===== src/rtl/ctrl_pipe_if.sv =====
// Bundle of decode-side inputs and per-stage control outputs for ctrl_pipe.
// master drives the decode/hazard side; slave is the pipeline itself.
interface ctrl_pipe_if #(
  parameter int CW     = 16,
  parameter int STAGES = 3
);
  logic [CW-1:0]        ctrl_d;
  logic                 valid_d;
  logic                 mc_d;
  logic [STAGES-1:0]    stall;
  logic [STAGES-1:0]    flush;
  logic [STAGES*CW-1:0] ctrl_q;
  logic [STAGES-1:0]    valid_q;
  logic                 accept_d;
  logic                 mc_busy;
  logic [31:0]          retired_cnt;
  logic [31:0]          bubble_cnt;

  modport master (
    output ctrl_d, valid_d, mc_d, stall, flush,
    input  ctrl_q, valid_q, accept_d, mc_busy, retired_cnt, bubble_cnt
  );

  modport slave (
    input  ctrl_d, valid_d, mc_d, stall, flush,
    output ctrl_q, valid_q, accept_d, mc_busy, retired_cnt, bubble_cnt
  );
endinterface


===== src/rtl/ctrl_pipe.sv =====
// Control-word pipeline after decode with multi-cycle hold of stage 0; CTRL_PIPE_PERF_EN adds perf counters.
// Latency: one cycle per stage; a multi-cycle op stays in stage 0 for MC_CYCLES cycles.
// Backpressure: stall[k] holds stages 0..k, bubbles fill below the hold; accept_d low while stage 0 is held.
module ctrl_pipe #(
  parameter int CW        = 16,
  parameter int STAGES    = 3,
  parameter int MC_CYCLES = 32
) (
  input  logic        clk,
  input  logic        rst,
  ctrl_pipe_if.slave  bus
);

  typedef enum logic {IDLE = 1'b0, BUSY = 1'b1} state_e;

  localparam logic [7:0] MC_LOAD = 8'(MC_CYCLES - 1);

  state_e            state_q, state_d;
  logic [7:0]        mc_cnt_q, mc_cnt_d;
  logic              mc_busy;
  logic [STAGES-1:0] hold;

  logic [CW-1:0]     stg_ctrl_q [STAGES];
  logic [CW-1:0]     stg_ctrl_d [STAGES];
  logic [STAGES-1:0] stg_vld_q, stg_vld_d;

  // A hold anywhere downstream propagates upstream; stage 0 also waits on the multi-cycle op.
  always_comb begin
    hold = '0;
    for (int k = 0; k < STAGES; k++) begin
      hold[k] = ((bus.stall >> k) != '0) || ((k == 0) && mc_busy);
    end
  end

  assign bus.accept_d = ~hold[0];

  always_comb begin
    for (int k = 0; k < STAGES; k++) begin
      stg_ctrl_d[k] = stg_ctrl_q[k];
    end
    stg_vld_d = stg_vld_q;

    if (bus.flush[0]) begin
      stg_ctrl_d[0] = '0;
      stg_vld_d[0]  = 1'b0;
    end else if (!hold[0]) begin
      stg_ctrl_d[0] = bus.ctrl_d;
      stg_vld_d[0]  = bus.valid_d;
    end

    for (int k = 1; k < STAGES; k++) begin
      if (bus.flush[k]) begin
        stg_ctrl_d[k] = '0;
        stg_vld_d[k]  = 1'b0;
      end else if (!hold[k]) begin
        if (hold[k-1]) begin
          stg_ctrl_d[k] = '0;
          stg_vld_d[k]  = 1'b0;
        end else begin
          stg_ctrl_d[k] = stg_ctrl_q[k-1];
          stg_vld_d[k]  = stg_vld_q[k-1];
        end
      end
    end
  end

  always_ff @(posedge clk) begin
    if (rst) begin
      for (int k = 0; k < STAGES; k++) begin
        stg_ctrl_q[k] <= '0;
      end
      stg_vld_q <= '0;
    end else begin
      for (int k = 0; k < STAGES; k++) begin
        stg_ctrl_q[k] <= stg_ctrl_d[k];
      end
      stg_vld_q <= stg_vld_d;
    end
  end

  for (genvar g = 0; g < STAGES; g++) begin : g_out
    assign bus.ctrl_q[g*CW +: CW] = stg_ctrl_q[g];
  end
  assign bus.valid_q = stg_vld_q;

  always_ff @(posedge clk) begin
    if (rst) begin
      state_q  <= IDLE;
      mc_cnt_q <= '0;
    end else begin
      state_q  <= state_d;
      mc_cnt_q <= mc_cnt_d;
    end
  end

  // The counter runs free of external stall so the op's stage-0 residency is fixed.
  always_comb begin
    state_d  = state_q;
    mc_cnt_d = mc_cnt_q;
    unique case (state_q)
      IDLE: begin
        if (!hold[0] && bus.valid_d && bus.mc_d && !bus.flush[0]) begin
          state_d  = BUSY;
          mc_cnt_d = MC_LOAD;
        end
      end
      BUSY: begin
        if (bus.flush[0] || (mc_cnt_q == 8'd1)) begin
          state_d  = IDLE;
          mc_cnt_d = '0;
        end else begin
          mc_cnt_d = mc_cnt_q - 8'd1;
        end
      end
      default: begin
        state_d  = IDLE;
        mc_cnt_d = '0;
      end
    endcase
  end

  always_comb begin
    mc_busy = (state_q == BUSY);
  end

  assign bus.mc_busy = mc_busy;

`ifdef CTRL_PIPE_PERF_EN
  logic [31:0] retired_q, bubble_q;

  always_ff @(posedge clk) begin
    if (rst) begin
      retired_q <= '0;
      bubble_q  <= '0;
    end else begin
      if (stg_vld_q[STAGES-1] && !bus.stall[STAGES-1] && !bus.flush[STAGES-1]) begin
        retired_q <= retired_q + 32'd1;
      end
      if (!stg_vld_q[STAGES-1]) begin
        bubble_q <= bubble_q + 32'd1;
      end
    end
  end

  assign bus.retired_cnt = retired_q;
  assign bus.bubble_cnt  = bubble_q;
`else
  assign bus.retired_cnt = '0;
  assign bus.bubble_cnt  = '0;
`endif

endmodule


===== src/flat_wrapper.sv =====
// flat-port wrapper written by rule: the top's interface ports become plain ports
module ctrl_pipe_flat 
#(
  parameter int CW        = 16,
  parameter int STAGES    = 3,
  parameter int MC_CYCLES = 32
)
  (clk, rst, bus_ctrl_d, bus_valid_d, bus_mc_d, bus_stall, bus_flush, bus_ctrl_q, bus_valid_q, bus_accept_d, bus_mc_busy, bus_retired_cnt, bus_bubble_cnt);
  ctrl_pipe_if #(.CW(CW), .STAGES(STAGES)) bus_i ();
  input  logic clk;
  input  logic rst;
  input wire logic [$bits(bus_i.ctrl_d)-1:0] bus_ctrl_d;
  input wire logic [$bits(bus_i.valid_d)-1:0] bus_valid_d;
  input wire logic [$bits(bus_i.mc_d)-1:0] bus_mc_d;
  input wire logic [$bits(bus_i.stall)-1:0] bus_stall;
  input wire logic [$bits(bus_i.flush)-1:0] bus_flush;
  output wire logic [$bits(bus_i.ctrl_q)-1:0] bus_ctrl_q;
  output wire logic [$bits(bus_i.valid_q)-1:0] bus_valid_q;
  output wire logic [$bits(bus_i.accept_d)-1:0] bus_accept_d;
  output wire logic [$bits(bus_i.mc_busy)-1:0] bus_mc_busy;
  output wire logic [$bits(bus_i.retired_cnt)-1:0] bus_retired_cnt;
  output wire logic [$bits(bus_i.bubble_cnt)-1:0] bus_bubble_cnt;
  assign bus_i.ctrl_d = bus_ctrl_d;
  assign bus_i.valid_d = bus_valid_d;
  assign bus_i.mc_d = bus_mc_d;
  assign bus_i.stall = bus_stall;
  assign bus_i.flush = bus_flush;
  assign bus_ctrl_q = bus_i.ctrl_q;
  assign bus_valid_q = bus_i.valid_q;
  assign bus_accept_d = bus_i.accept_d;
  assign bus_mc_busy = bus_i.mc_busy;
  assign bus_retired_cnt = bus_i.retired_cnt;
  assign bus_bubble_cnt = bus_i.bubble_cnt;
  ctrl_pipe #(.CW(CW), .STAGES(STAGES), .MC_CYCLES(MC_CYCLES)) u_core (.clk(clk), .rst(rst), .bus(bus_i));
endmodule

===== config.mk =====
export PLATFORM = ihp-sg13g2
export DESIGN_NAME = ctrl_pipe_flat
export DESIGN_NICKNAME = d
export VERILOG_FILES = /design/src/rtl/ctrl_pipe_if.sv /design/src/rtl/ctrl_pipe.sv /design/src/flat_wrapper.sv
export SDC_FILE = /design/constraint.sdc
export NUM_CORES = 1
export LEC_CHECK = 0
export BUFFER_PORTS_ARGS = -buffer_cell sg13g2_buf_2
export CORE_MARGIN = 30
export CORE_UTILIZATION = 40
export DETAILED_ROUTE_END_ITERATION = 7
export GPL_TIMING_DRIVEN = 0
export PLACE_DENSITY = 0.69
export SYNTH_ARGS = -nofsm -noshare
export SYNTH_HDL_FRONTEND = slang
export SYNTH_SLANG_ARGS = --single-unit

===== constraint.sdc =====
create_clock -name clk -period 1.3 [get_ports clk]
set_input_delay 0.13 -clock clk [delete_from_list [all_inputs] [get_ports clk]]
set_output_delay 0.13 -clock clk [all_outputs]
set_load 0.05 [all_outputs]

-- Word level (Yosys, flattened, before mapping)
Memory sizes are Yosys's and may differ from the RTL's.
Cells that the tools add are included.
- output and inout port bits: 117
- ROM bits: 0
- register bits after elaboration: 12
- memories: 1
- latch bits: 0
- bits of input ports: 26
- bits in writable memories: 48
- memories (name ; depth ; width ; rd ports ; clocked after Yosys merged registers in ; wr ports ; RTL line ; source):
    u_core.stg_ctrl_q ; 3 ; 16 ; 3 ; 0 ; 3 ; ctrl_pipe.sv:23 ; logic [CW-1:0] stg_ctrl_q [STAGES];
- bitwise logic cells: 5
- shifts and indexed selects: 0
- magnitude comparators: 0
- add/sub/neg operators: 1
- $mul: 0
- reductions and logical operators: 12
- equal/unequal tests: 2
- divide/modulo/power cells: 0
- mux-type cells: 22
- operators by type and width (kind ; count):
    $mux W16 ; 11
    $mux W8 ; 2
    $pmux W8 S2 ; 1
    $eq A8 B1 Y1 const B ; 1
    $sub A8 B1 Y8 const B ; 1
    $mux W1 ; 7
    $reduce_bool A3 Y1 ; 2
    $reduce_or A2 Y1 ; 3
    $logic_and A1 B1 Y1 ; 3
    $or A1 B1 Y1 ; 3
    $logic_not A1 Y1 ; 2
    $logic_or A1 B1 Y1 ; 2
    $ne A2 B1 Y1 const B ; 1
    $not A1 Y1 ; 2
    $pmux W1 S2 ; 1

-- Logic depth before layout (Yosys ltp)
Gate-level depths: netlist (run 1).
- word-level depth: 8
- mapped depth: 6
- depth with buffers taken out: 4

-- Worst setup path before layout (run 1)
Ideal clock, no wire load.
- path type: reg-to-reg
- from: register u_core.state_q, in the netlist u_core.bus.mc_busy
- to: memory u_core.stg_ctrl_q[0][10]
- data required time: 1.174 ns
- library setup time: 0.126 ns
- period minus slack after synthesis: 1.127 ns
- setup slack: 0.173 ns
- data arrival time: 1.001 ns
- buffers on the path: 2
- cell stages (with the launch flop): 7
- cells stage by stage: dfrbpq_1 or4_1 buf_2 inv_2 buf_4 nand2_1 a21oi_1
- RTL lines (what ; RTL line ; source):
    from (decl) ; ctrl_pipe.sv:18 ; state_e state_q, state_d;
    from (signal assigned) ; ctrl_pipe.sv:91 ; state_q <= state_d;
    to (decl) ; ctrl_pipe.sv:23 ;

-- Worst setup path after layout (run 1)
- from: register u_core.state_q, in the netlist u_core.bus.mc_busy
- to: output bus_accept_d
- word-level cells in the longest chain between the ends: 2
- RTL lines (what ; RTL line ; source):
    $logic_or A1 B1 Y1 ; ctrl_pipe.sv:31 ; hold[k] = ((bus.stall >> k) != '0) || ((k == 0) && mc_busy);
    $not A1 Y1 ; ctrl_pipe.sv:35 ; assign bus.accept_d = ~hold[0];
    to (decl) ; flat_wrapper.sv:19 ; output wire logic [$bits(bus_i.accept_d)-1:0] bus_accept_d;
Every way passes these cells.

==> results.md, run 1 <==
- WL Metal2: 7617 um
- Worst-Margin Slew: 0.3054 ns
- Max-fanout violation count: 1
- Starting density of the core: 40.37%
- Yosys Warn Count: 2
- Vias in the first global route: 2,797
- Post-Layout Cell Count: 586
- Metal3 wire length: 6456 um
- Final nets: 610
- Top-area cell type share of the netlist area: 56.70%
- Hold Fails Final Rpt: 0
- DIE AREA: 30,230 um2
- DRT antenna net count: 0
- Post-Synthesis Cells: 325
- Worst R2R End: u_core.mc_cnt_q[2]$_SDFFE_PP0P_
- FF+latch count, synth: 60
- Sequential power share: 57.0%
- Vias per cell: 4.664
- Cells after DPL: 539
- Pleak: 364.3 nW
- Netlist cell types: 30
- Tap Cells: 0
- Avg WL per Cell: 24.68 um
- Yosys top cell by area: dfrbpq_1
- Ranking of synthesized cells by area: dfrbpq_1 (57%), buf_1 (10%), a22oi_1 (7.1%)
- Cell Pwr Density: 567.4 nW/um2
- Global-route wire length before repair: 20,610 um
- Core box area: 12,850 um2
- Final wirelength: 14,460 um
- Final Max Tran Viols: 0
- Int Power: 3.571 mW
- Register area share after synthesis: 56.70%
- Period utilization: 94.68%
- Status: finished with violations
- Initial antenna violation count: 0
- CP Launch Type: flop
- Net Sw Frac: 19.21%
- GRT Util Overall: 6.276%
- Fin Setup TNS: 0 ns
- Comb power frac: 10.2%
- HP Start: rst
- CP startpoint: u_core.bus.mc_busy$_SDFF_PP0_
- Worst setup path end: bus_accept_d
- Hold Crit Class: primary input to flop
- FF-to-FF setup slack: 0.09 ns
- CP Capture Type: output port
- Clock buffer depth: 2
- Row count: 30
- Drt first pass iters: 4
- Worst EP required: 1.17 ns
- Largest net degree at the start of global routing: 17
- Worst setup path category: flop to output port
- Worst Skew: 0.003520 ns
- WL Metal4: 386 um
- CTS H-tree lvls: 4
- GRT overflow: 0
- Fmax: 812.4 MHz
- Synth Cell Area: 5186 um2
- Share of post-route cells with drive strength above 1: 19.45%
- Crit path DAT: 1.10 ns
- Pre-CTS setup slack: -0.1376 ns
- Die height: 173.9 um
- Max FO, Critical Path: 6
- Number of setup violations in the final report: 0
- Die X-Extent: 173.9 um
- Port bufs: 78
- Clock Root Buffer: buf_4
- DRC: 0
- IO Count: 143
- Post-detail-place hpwl: 11,590 um
- Worst-path clk slew: 0.03 ns
- Minimum clock period: 1.231 ns
- Sink Count: 60
- R2R depth: 4
- Rel. slew slack: 87.82%
- CTS tree: built
- 1st-iter DRT viols: 204
- Max VDD drop: 15,200 uV
- Max-cap violations: 0
- Area grow syn2layout: 50.24%
- Fin worst setup slack: 0.06914 ns
- Clk pwr share: 32.8%
- Worst skew pair latency: 0.33 ns
- TritonCTS buffer count: 17
- Gp weighted congestion: 0.5858
- Antenna Cells: 0
- Net Sw Power: 0.8493 mW
- Reg2reg start: u_core.mc_cnt_q[2]$_SDFFE_PP0P_
- Via count: 2,733
- Failing checks: max-fanout violations
- Mean Syn Cell Area: 15.96 um2
==> critical path, stage by stage (launching register included) <==
cell and delay, ns:
dfrbpq_2 0.18, or4_1 0.25, buf_8 0.11, inv_8 0.03, buf_16 0.06, buf_16 0.07
buf_16 0.07
==> through the flow <==
step / utilization, % / hold WS [ns] / total power [mW] / cell area (um2)
2_1_floorplan: - / 0.2354 / 2.850 / 6071
3_3_place_gp: 52.77 / 0.2983 / 2.904 / 6779
3_5_place_dp: 53.56 / 0.3067 / 2.915 / 6880
4_1_cts: 59.52 / 0.02075 / 4.413 / 7646
5_1_grt: 60.65 / 0.01186 / 4.552 / 7791
6_report: 60.65 / 0.03695 / 4.421 / 7791
==> worst min path at each step <==
| stage | cells past startpoint | to | slack [ns] |
|---|---|---|---|
| 3_5_place_dp | 2 | u_core.stg_ctrl_q[0][2]$_SDFFE_PP0N_ | 0.31 |
| 3_3_place_gp | 2 | u_core.stg_ctrl_q[0][6]$_SDFFE_PP0N_ | 0.30 |
| 6_report | 3 | u_core.bus.mc_busy$_SDFF_PP0_ | 0.04 |
| 4_1_cts | 3 | u_core.bus.mc_busy$_SDFF_PP0_ | 0.02 |
| 2_1_floorplan | 2 | u_core.bus.valid_q[0]$_SDFFE_PP0N_ | 0.24 |
| 5_1_grt | 3 | u_core.bus.mc_busy$_SDFF_PP0_ | 0.01 |
==> power by group through the flow <==
| stage | clock network, mW | logic, mW | registers [mW] |
|---|---|---|---|
| 2_1_floorplan | 0 | 0.296 | 2.55 |
| 3_3_place_gp | 0 | 0.361 | 2.54 |
| 3_5_place_dp | 0 | 0.372 | 2.54 |
| 4_1_cts | 1.48 | 0.414 | 2.52 |
| 5_1_grt | 1.55 | 0.483 | 2.52 |
| 6_report | 1.45 | 0.450 | 2.52 |
==> cell type report <==
cell class	count	area (um2)
repair buffers	119	1256
plain buffers	82	664.1
clock inverters	4	21.77
fillers	684	5055
clock buffers	17	391.9
flip-flops and latches	60	2941
multi-input cells	172	1560
tie cells	124	899.9
inverters	8	56.25
==> cell usage in the layout (no fill, tap or decap), types with 2 or more instances in the layout <==
master | netlist | final
nor4_1 | 4 | 3
nand2_1 | 39 | 39
buf_16 | 0 | 3
tielo | 1 | 64
buf_4 | 1 | 2
nand3_1 | 5 | 5
nor2_1 | 39 | 39
a22oi_1 | 34 | 34
and2_1 | 2 | 2
inv_1 | 7 | 11
buf_8 | 1 | 18
a21oi_1 | 22 | 22
dlygate4sd3_1 | 0 | 17
buf_1 | 75 | 94
dfrbpq_1 | 60 | 59
buf_2 | 6 | 84
or2_1 | 5 | 5
nor4_2 | 1 | 2
tiehi | 1 | 60
nand2b_1 | 2 | 2
a221oi_1 | 3 | 3
nor3_1 | 3 | 3
o21ai_1 | 4 | 4
a21o_1 | 2 | 2
==> what timing repair did <==
action,in CTS,in global routing
pin swaps,1,1
hold buffers,17,0
endpoints found under the setup margin,24,4
resized for setup,12,7
cloned,0,0
endpoints found under the hold margin,17,0
setup buffers,2,8
==> synthesized netlist by cell type, drive strengths merged <==
master / instances
buf: 83
dfrbpq: 60
nor2: 40
nand2: 39
a22oi: 34
a21oi: 23
inv: 8
nand3: 5
nor4: 5
or2: 5
o21ai: 4
a221oi: 3
nor3: 3
a21o: 2
and2: 2
nand2b: 2
and3: 1
nand3b: 1
nand4: 1
nor2b: 1
or4: 1
tiehi: 1
tielo: 1
==> layer usage <==
metal / share of wire [%] / global-route usage [%] / up-vias
Metal1: - / - / 1480
Metal2: 53 / 15.84 / 1183
Metal3: 45 / 9.912 / 70
Metal4: 2.7 / 0 / 0
Metal5: 0 / 0 / -
==> registers in the layout, summed over array words and instances, names as in the netlist <==
| signal | flops |
|---|---|
| u_core.bus.mc_busy | 1 |
| u_core.bus.valid_q | 3 |
| u_core.mc_cnt_q | 8 |
| u_core.stg_ctrl_q | 48 |
==> logic make-up (layout without fill, tap and decap cells) <==
logic type             after synthesis  in the layout  share of synthesized area (%)
and+or+nand+nor                    106            106                          16.59
buffers and inverters               91            230                          13.16
AOI/OAI and AO/OA                   66             66                          13.27
DFF                                 60             60                          56.70
other                                2            124                         0.2800
Power figures use the tool's default switching activity.
==> run 2, diff against run 1 <==
- RECOVER_POWER: not set -> 25
==> results.md, run 2 (same netlist as run 1, synthesis figures left out) <==
- Status: finished with violations
- Failing checks: max-fanout violations
- Multi-input gate area: 1557 um2 (-0.23%)
- Number of setup violations in the final report: 0 (unchanged)
- Seq. cell area: 2941 um2 (unchanged)
- Fin worst setup slack: 0.07247 ns (+0.003333 ns)
- Post-detail-place hpwl: 11,590 um (unchanged)
- Gp weighted congestion: 0.5858 (unchanged)
- Final wirelength: 14,410 um (-0.32%)
- Drt first pass iters: 4 (unchanged)
- Max-fanout violation count: 1 (unchanged)
- Worst setup path category: flop to output port
- CP Launch Type: flop
- Initial antenna violation count: 0 (unchanged)
- Worst EP required: 1.17 ns (about the same)
- Most common cell on crit path: buf_16
- Clock Root Buffer: buf_4
- Cell Chain, Critical Path: or4_1 -> buf_8 -> inv_8 -> buf_16 -> buf_16 -> buf_16
- GRT Util Overall: 6.276% (unchanged)
- Vias per cell: 4.693 (+0.62%)
- Sink Count: 60 (unchanged)
- Minimum clock period: 1.228 ns (-0.003333 ns)
- CP Capture Type: output port
- DRC: 0 (unchanged)
- 1st-iter DRT viols: 190 (-6.9%)
- Pre-CTS setup slack: -0.1376 ns (unchanged)
- Leading cell type in the layout, fill and taps excluded: buf_1
- Largest net degree at the start of global routing: 17 (unchanged)
- CTS tree: built
- Avg WL per Cell: 24.60 um (-0.32%)
- TritonCTS buffer count: 17 (unchanged)
- Die height: 173.9 um (unchanged)
- Worst-path clk slew: 0.03 ns (about the same)
- DRT antenna net count: 0 (unchanged)
- Worst R2R End: u_core.mc_cnt_q[2]$_SDFFE_PP0P_
- Worst Hold End: u_core.bus.mc_busy$_SDFF_PP0_
- Fmax: 814.6 MHz (+0.27%)
- Worst path slowest cell: or4_1
- Worst path bufs/invs: 5 (unchanged)
- Max VDD drop: 15,200 uV (about the same)
- Port bufs: 78 (unchanged)
- Starting density of the core: 40.37% (unchanged)
- Global-route wire length before repair: 20,610 um (unchanged)
- Hold path depth: 3 (unchanged)
- Share of post-route cells with drive strength above 1: 15.87% (-3.6 points)
- Reg2reg start: u_core.mc_cnt_q[2]$_SDFFE_PP0P_
- Vias in the first global route: 2,797 (unchanged)
- Pleak: 364.8 nW (+0.15%)
- Tap Cells: 0 (unchanged)
- Area grow syn2layout: 49.48%
- Final Max Tran Viols: 0 (unchanged)
- FF-to-FF setup slack: 0.10 ns (about the same)
- Crit path DAT: 1.10 ns (about the same)
- Rel. slew slack: 86.89% (-0.93 points)
- Period utilization: 94.43% (-0.26 points)
- Antenna Cells: 0 (unchanged)
- Max FO, Critical Path: 6 (unchanged)
- Max FFs per register: 48 (unchanged)
- Row count: 30 (unchanged)
- GRT overflow: 0 (unchanged)
- Max-cap violations: 0 (unchanged)
- R2R depth: 4 (unchanged)
- CP startpoint: u_core.bus.mc_busy$_SDFF_PP0_
- Hold Fails Final Rpt: 0 (unchanged)
- Worst-Margin Slew: 0.3288 ns (+0.02342 ns)
- Largest reg by FF count: u_core.stg_ctrl_q
- Top delay family on crit path: buffers and inverters
- HP Start: rst
- CTS H-tree lvls: 4 (unchanged)
- Final nets: 610 (unchanged)
- Worst Skew: 0.003909 ns (+0.0003890 ns)
- IO Count: 143 (unchanged)
- Cell Pwr Density: 570.3 nW/um2 (+0.51%)
- WHS: 0.03851 ns (+0.001558 ns)
- CP peak stage delay: 0.25 ns (about the same)
- Hold Crit Class: primary input to flop
- DIE AREA: 30,230 um2 (unchanged)
- Filler instances: 689 (+0.73%)
- Die X-Extent: 173.9 um (unchanged)
- Core box area: 12,850 um2 (unchanged)
- Clock buffer depth: 2 (unchanged)
- Most frequent cells in the layout: buf_1 (114), buf_2 (64), tielo (64)
- Via count: 2,750 (+0.62%)
- Worst skew pair latency: 0.32 ns (about the same)
run 2: worst max path at each step:
stage / endpoint / slack, ns / cells after the start
floorplan: u_core.stg_ctrl_q[0][10]$_SDFFE_PP0N_ / 0.17 / 6
global placement: u_core.mc_cnt_q[1]$_SDFFE_PP0P_ / 0.17 / 4
detailed placement: bus_accept_d / -0.14 / 8
CTS: bus_accept_d / 0.02 / 6
global route: bus_accept_d / -0.001 / 6
finish: bus_accept_d / 0.07 / 6
run 2: cell type report:
cell class              count  share of cell area (%)
tie cells                 124                   11.61
multi-input cells         172                   20.08
repair buffers            119                   15.75
flip-flops and latches     60                   37.94
inverters                   8                  0.7257
clock buffers              17                   5.056
clock inverters             4                  0.2809
plain buffers              82                   8.544
run 2: report_power, final:
group          switching, mW  internal (mW)
registers            0.00704           2.51
logic                  0.324          0.124
clock network          0.520          0.933
run 2: worst reg2reg max path: stages, from the launching register on:
cell and delay, ns:
dfrbpq_1 0.23, nor4_2 0.25, nand4_1 0.34, a21oi_2 0.18, nor4_1 0.08
run 2: timing repair:
action                                  in CTS  in global routing
hold buffers                                17                  0
hold endpoints to repair                    17                  0
setup buffers                                2                  8
resized for setup                           12                  7
pin swaps                                    1                  1
endpoints found under the setup margin      24                  4
run 2: stage by stage:
step / setup TNS, ns / utilization, % / instance area, um2 / power [mW] / std cells
3_5_place_dp: -2.092 / 53.56 / 6880 / 2.915 / 539
2_1_floorplan: 0 / - / 6071 / 2.850 / 447
6_report: 0 / 60.34 / 7751 / 4.421 / 586
4_1_cts: 0 / 59.52 / 7646 / 4.413 / 578
5_1_grt: -0.001036 / 60.34 / 7751 / 4.550 / 586
3_3_place_gp: 0 / 52.77 / 6779 / 2.904 / 525
run 2: routing by layer:
| metal | track usage [%] | vias up | wire length [um] |
|---|---|---|---|
| Metal4 | 0 | 0 | 634 |
| Metal3 | 9.912 | 79 | 6416 |
| Metal1 | - | 1481 | - |
| Metal5 | 0 | - | 0 |
| Metal2 | 15.84 | 1190 | 7364 |
==> run 3, diff against run 2 <==
--- a/config.mk
+++ b/config.mk
@@ -10,2 +10,3 @@
 export CORE_UTILIZATION = 40
+export CTS_CLUSTER_DIAMETER = 200
 export DETAILED_ROUTE_END_ITERATION = 7
==> constraint.sdc (replaced) <==
create_clock -name clk -period 1.3 [get_ports clk]
set_input_delay 0.26 -clock clk [delete_from_list [all_inputs] [get_ports clk]]
set_output_delay 0.26 -clock clk [all_outputs]
set_load 0.05 [all_outputs]
==> results.md, run 3 (same netlist as run 1, synthesis figures left out) <==
- Post-route cell area: 7423 um2 (-4.2%)
- GRT Util Overall: 6.152% (-0.12 points)
- Rel. slew slack: 86.89% (about the same)
- WHS: 0.1041 ns (+0.06561 ns)
- 1st-iter DRT viols: 166 (-13%)
- Clock buffer depth: 2 (unchanged)
- Worst-Margin Slew: 0.3287 ns (-0.0001218 ns)
- Clk pwr share: 33.1% (+0.2 points)
- Row count: 30 (unchanged)
- CP Launch Type: flop
- CTS H-tree lvls: 4 (unchanged)
- Sink Count: 60 (unchanged)
- CTS tree: built
- Fin Setup TNS: -0.0005284 ns (-0.0005284 ns)
- CP Capture Type: output port
- Hold Fails Final Rpt: 0 (unchanged)
- Leading cell type in the layout, fill and taps excluded: buf_1
- Net Sw Frac: 19.18% (-0.059 points)
- DIE AREA: 30,230 um2 (unchanged)
- CP peak stage delay: 0.27 ns (+0.02 ns)
- Worst path slowest cell: or4_1
- Final Max Tran Viols: 0 (unchanged)
- Cell Pwr Density: 589.8 nW/um2 (+3.4%)
- Starting density of the core: 40.37% (unchanged)
- Cell Chain, Critical Path: or4_1 -> buf_8 -> inv_8 -> buf_16 -> buf_16
- Drt first pass iters: 4 (unchanged)
- Port bufs: 78 (unchanged)
- Fmax: 768.9 MHz (-5.6%)
- Gp weighted congestion: 0.5858 (unchanged)
- Final wirelength: 14,030 um (-2.7%)
- Antenna Cells: 0 (unchanged)
- Most common cell on crit path: buf_16
- Metal2 GRT Util: 15.42% (-0.42 points)
- Period utilization: 100.0% (+5.6 points)
- Via count: 2,639 (-4.0%)
- Worst Skew: 0.003737 ns (-0.0001714 ns)
- Final nets: 590 (-3.3%)
- Sequential power share: 57.5% (+0.5 points)
- DRC: 0 (unchanged)
- Post-layout util: 57.78% (-2.6 points)
- Die height: 173.9 um (unchanged)
- GRT overflow: 0 (unchanged)
- Net Sw Power: 0.8398 mW (-1.3%)
- Max FO, Critical Path: 3 (-3)
- Die X-Extent: 173.9 um (unchanged)
- Worst setup path category: flop to output port
- Largest reg by FF count: u_core.stg_ctrl_q
- Vias in the first global route: 2,700 (-3.5%)
- Vias per cell: 4.663 (-0.65%)
- IO Count: 143 (unchanged)
- Largest net degree at the start of global routing: 17 (unchanged)
- Minimum clock period: 1.301 ns (+0.07300 ns)
- FF-to-FF setup slack: 0.03 ns (-0.07 ns)
- Most frequent cells in the layout: buf_1 (107), buf_2 (69), tielo (64)
- Crit path DAT: 1.04 ns (-0.06 ns)
- RSZ-0062 raised after global routing: yes
- Area grow syn2layout: 43.14%
- Filler instances: 717 (+4.1%)
- Metal4 Usage GRT: 0% (unchanged)
- Share of post-route cells with drive strength above 1: 17.14% (+1.3 points)
- Post-detail-place hpwl: 11,590 um (unchanged)
- Max-cap violations: 0 (unchanged)
- Max-fanout violation count: 1 (unchanged)
- Hold Crit Class: primary input to flop
- Clock Root Buffer: buf_4
- Worst skew pair latency: 0.32 ns (about the same)
- Number of setup violations in the final report: 1 (+1)
- Tap Cells: 0 (unchanged)
- Status: finished with violations
- DRT antenna net count: 0 (unchanged)
- Worst EP required: 1.04 ns (-0.13 ns)
- Routing usage on Metal3: 9.799% (-0.11 points)
- Pre-CTS setup slack: -0.3976 ns (-0.2600 ns)
- Pleak: 376.5 nW (+3.2%)
- Worst-path clk slew: 0.03 ns (about the same)
- Failing checks: max-fanout violations, negative setup slack
- Fin worst setup slack: -0.0005284 ns (-0.07300 ns)
- Post-DP Area: 6880 um2 (unchanged)
- GRT Max-Usage Layer: Metal2
- Max VDD drop: 18,290 uV (+20%)
- Avg WL per Cell: 24.78 um (+0.75%)
- TritonCTS buffer count: 17 (unchanged)
- Initial antenna violation count: 0 (unchanged)
- Comb power frac: 9.4% (-0.7 points)
- Global-route wire length before repair: 20,120 um (-2.4%)
- Core box area: 12,850 um2 (unchanged)
- Int Power: 3.538 mW (-0.89%)
- Max FFs per register: 48 (unchanged)
run 3: changes by cell type in the layout (fill, tap and decap cells not counted), sizes merged:
cell,previous run,this run
buf,201,198
dlygate4sd3,17,0
run 3: layer usage:
layer / part of all wire [%] / up-vias / routed length, um
Metal5: 0 / - / 0
Metal1: - / 1443 / -
Metal4: 1.1 / 0 / 158
Metal2: 53 / 1151 / 7503
Metal3: 45 / 45 / 6365
run 3: area by class of cell:
| class | count | area, um2 | area share (%) |
|---|---|---|---|
| sequential | 60 | 2941 | 39.62 |
| multi-input combinational | 172 | 1557 | 20.97 |
| tie | 124 | 899.9 | 12.12 |
| timing repair buffer | 99 | 892.7 | 12.03 |
| buffer | 82 | 662.3 | 8.922 |
| clock buffer | 17 | 391.9 | 5.280 |
| inverter | 8 | 56.25 | 0.7578 |
| clock inverter | 4 | 21.77 | 0.2933 |
run 3: worst max-delay path, delay by kind of cell, from the launching register on:
family | cells | cell delay (ns)
buf+inv | 4 | 0.27
simple gates | 1 | 0.27
flops | 1 | 0.18
run 3: metrics by stage:
step,power [mW],cells
6_report,4.378,566
5_1_grt,4.508,566
4_1_cts,4.390,565
3_5_place_dp,2.915,539
3_3_place_gp,2.904,525
2_1_floorplan,2.850,447
run 3: power groups by stage:
stage          clock network (mW)  logic [mW]  registers, mW
4_1_cts                      1.48       0.391           2.52
3_3_place_gp                    0       0.361           2.54
2_1_floorplan                   0       0.296           2.55
6_report                     1.45       0.409           2.52
3_5_place_dp                    0       0.372           2.54
5_1_grt                      1.55       0.441           2.52
run 3: final timing paths:
| kind | from | to | cells after the start |
|---|---|---|---|
| max | u_core.bus.mc_busy$_SDFF_PP0_ | bus_accept_d | 5 |
| min reg2reg | u_core.stg_ctrl_q[0][12]$_SDFFE_PP0N_ | u_core.stg_ctrl_q[0][12]$_SDFFE_PP0N_ | 2 |
| max reg2reg | u_core.bus.mc_busy$_SDFF_PP0_ | u_core.stg_ctrl_q[0][2]$_SDFFE_PP0N_ | 8 |
| min | bus_ctrl_d[5] | u_core.stg_ctrl_q[0][5]$_SDFFE_PP0N_ | 3 |
run 3: what timing repair did:
| action | in CTS | in global routing |
|---|---|---|
| hold buffers | 0 | 0 |
| gates resized for setup | 17 | 4 |
| pin swaps | 1 | 1 |
| setup endpoints to repair | 24 | 12 |
| setup buffers | 6 | 2 |
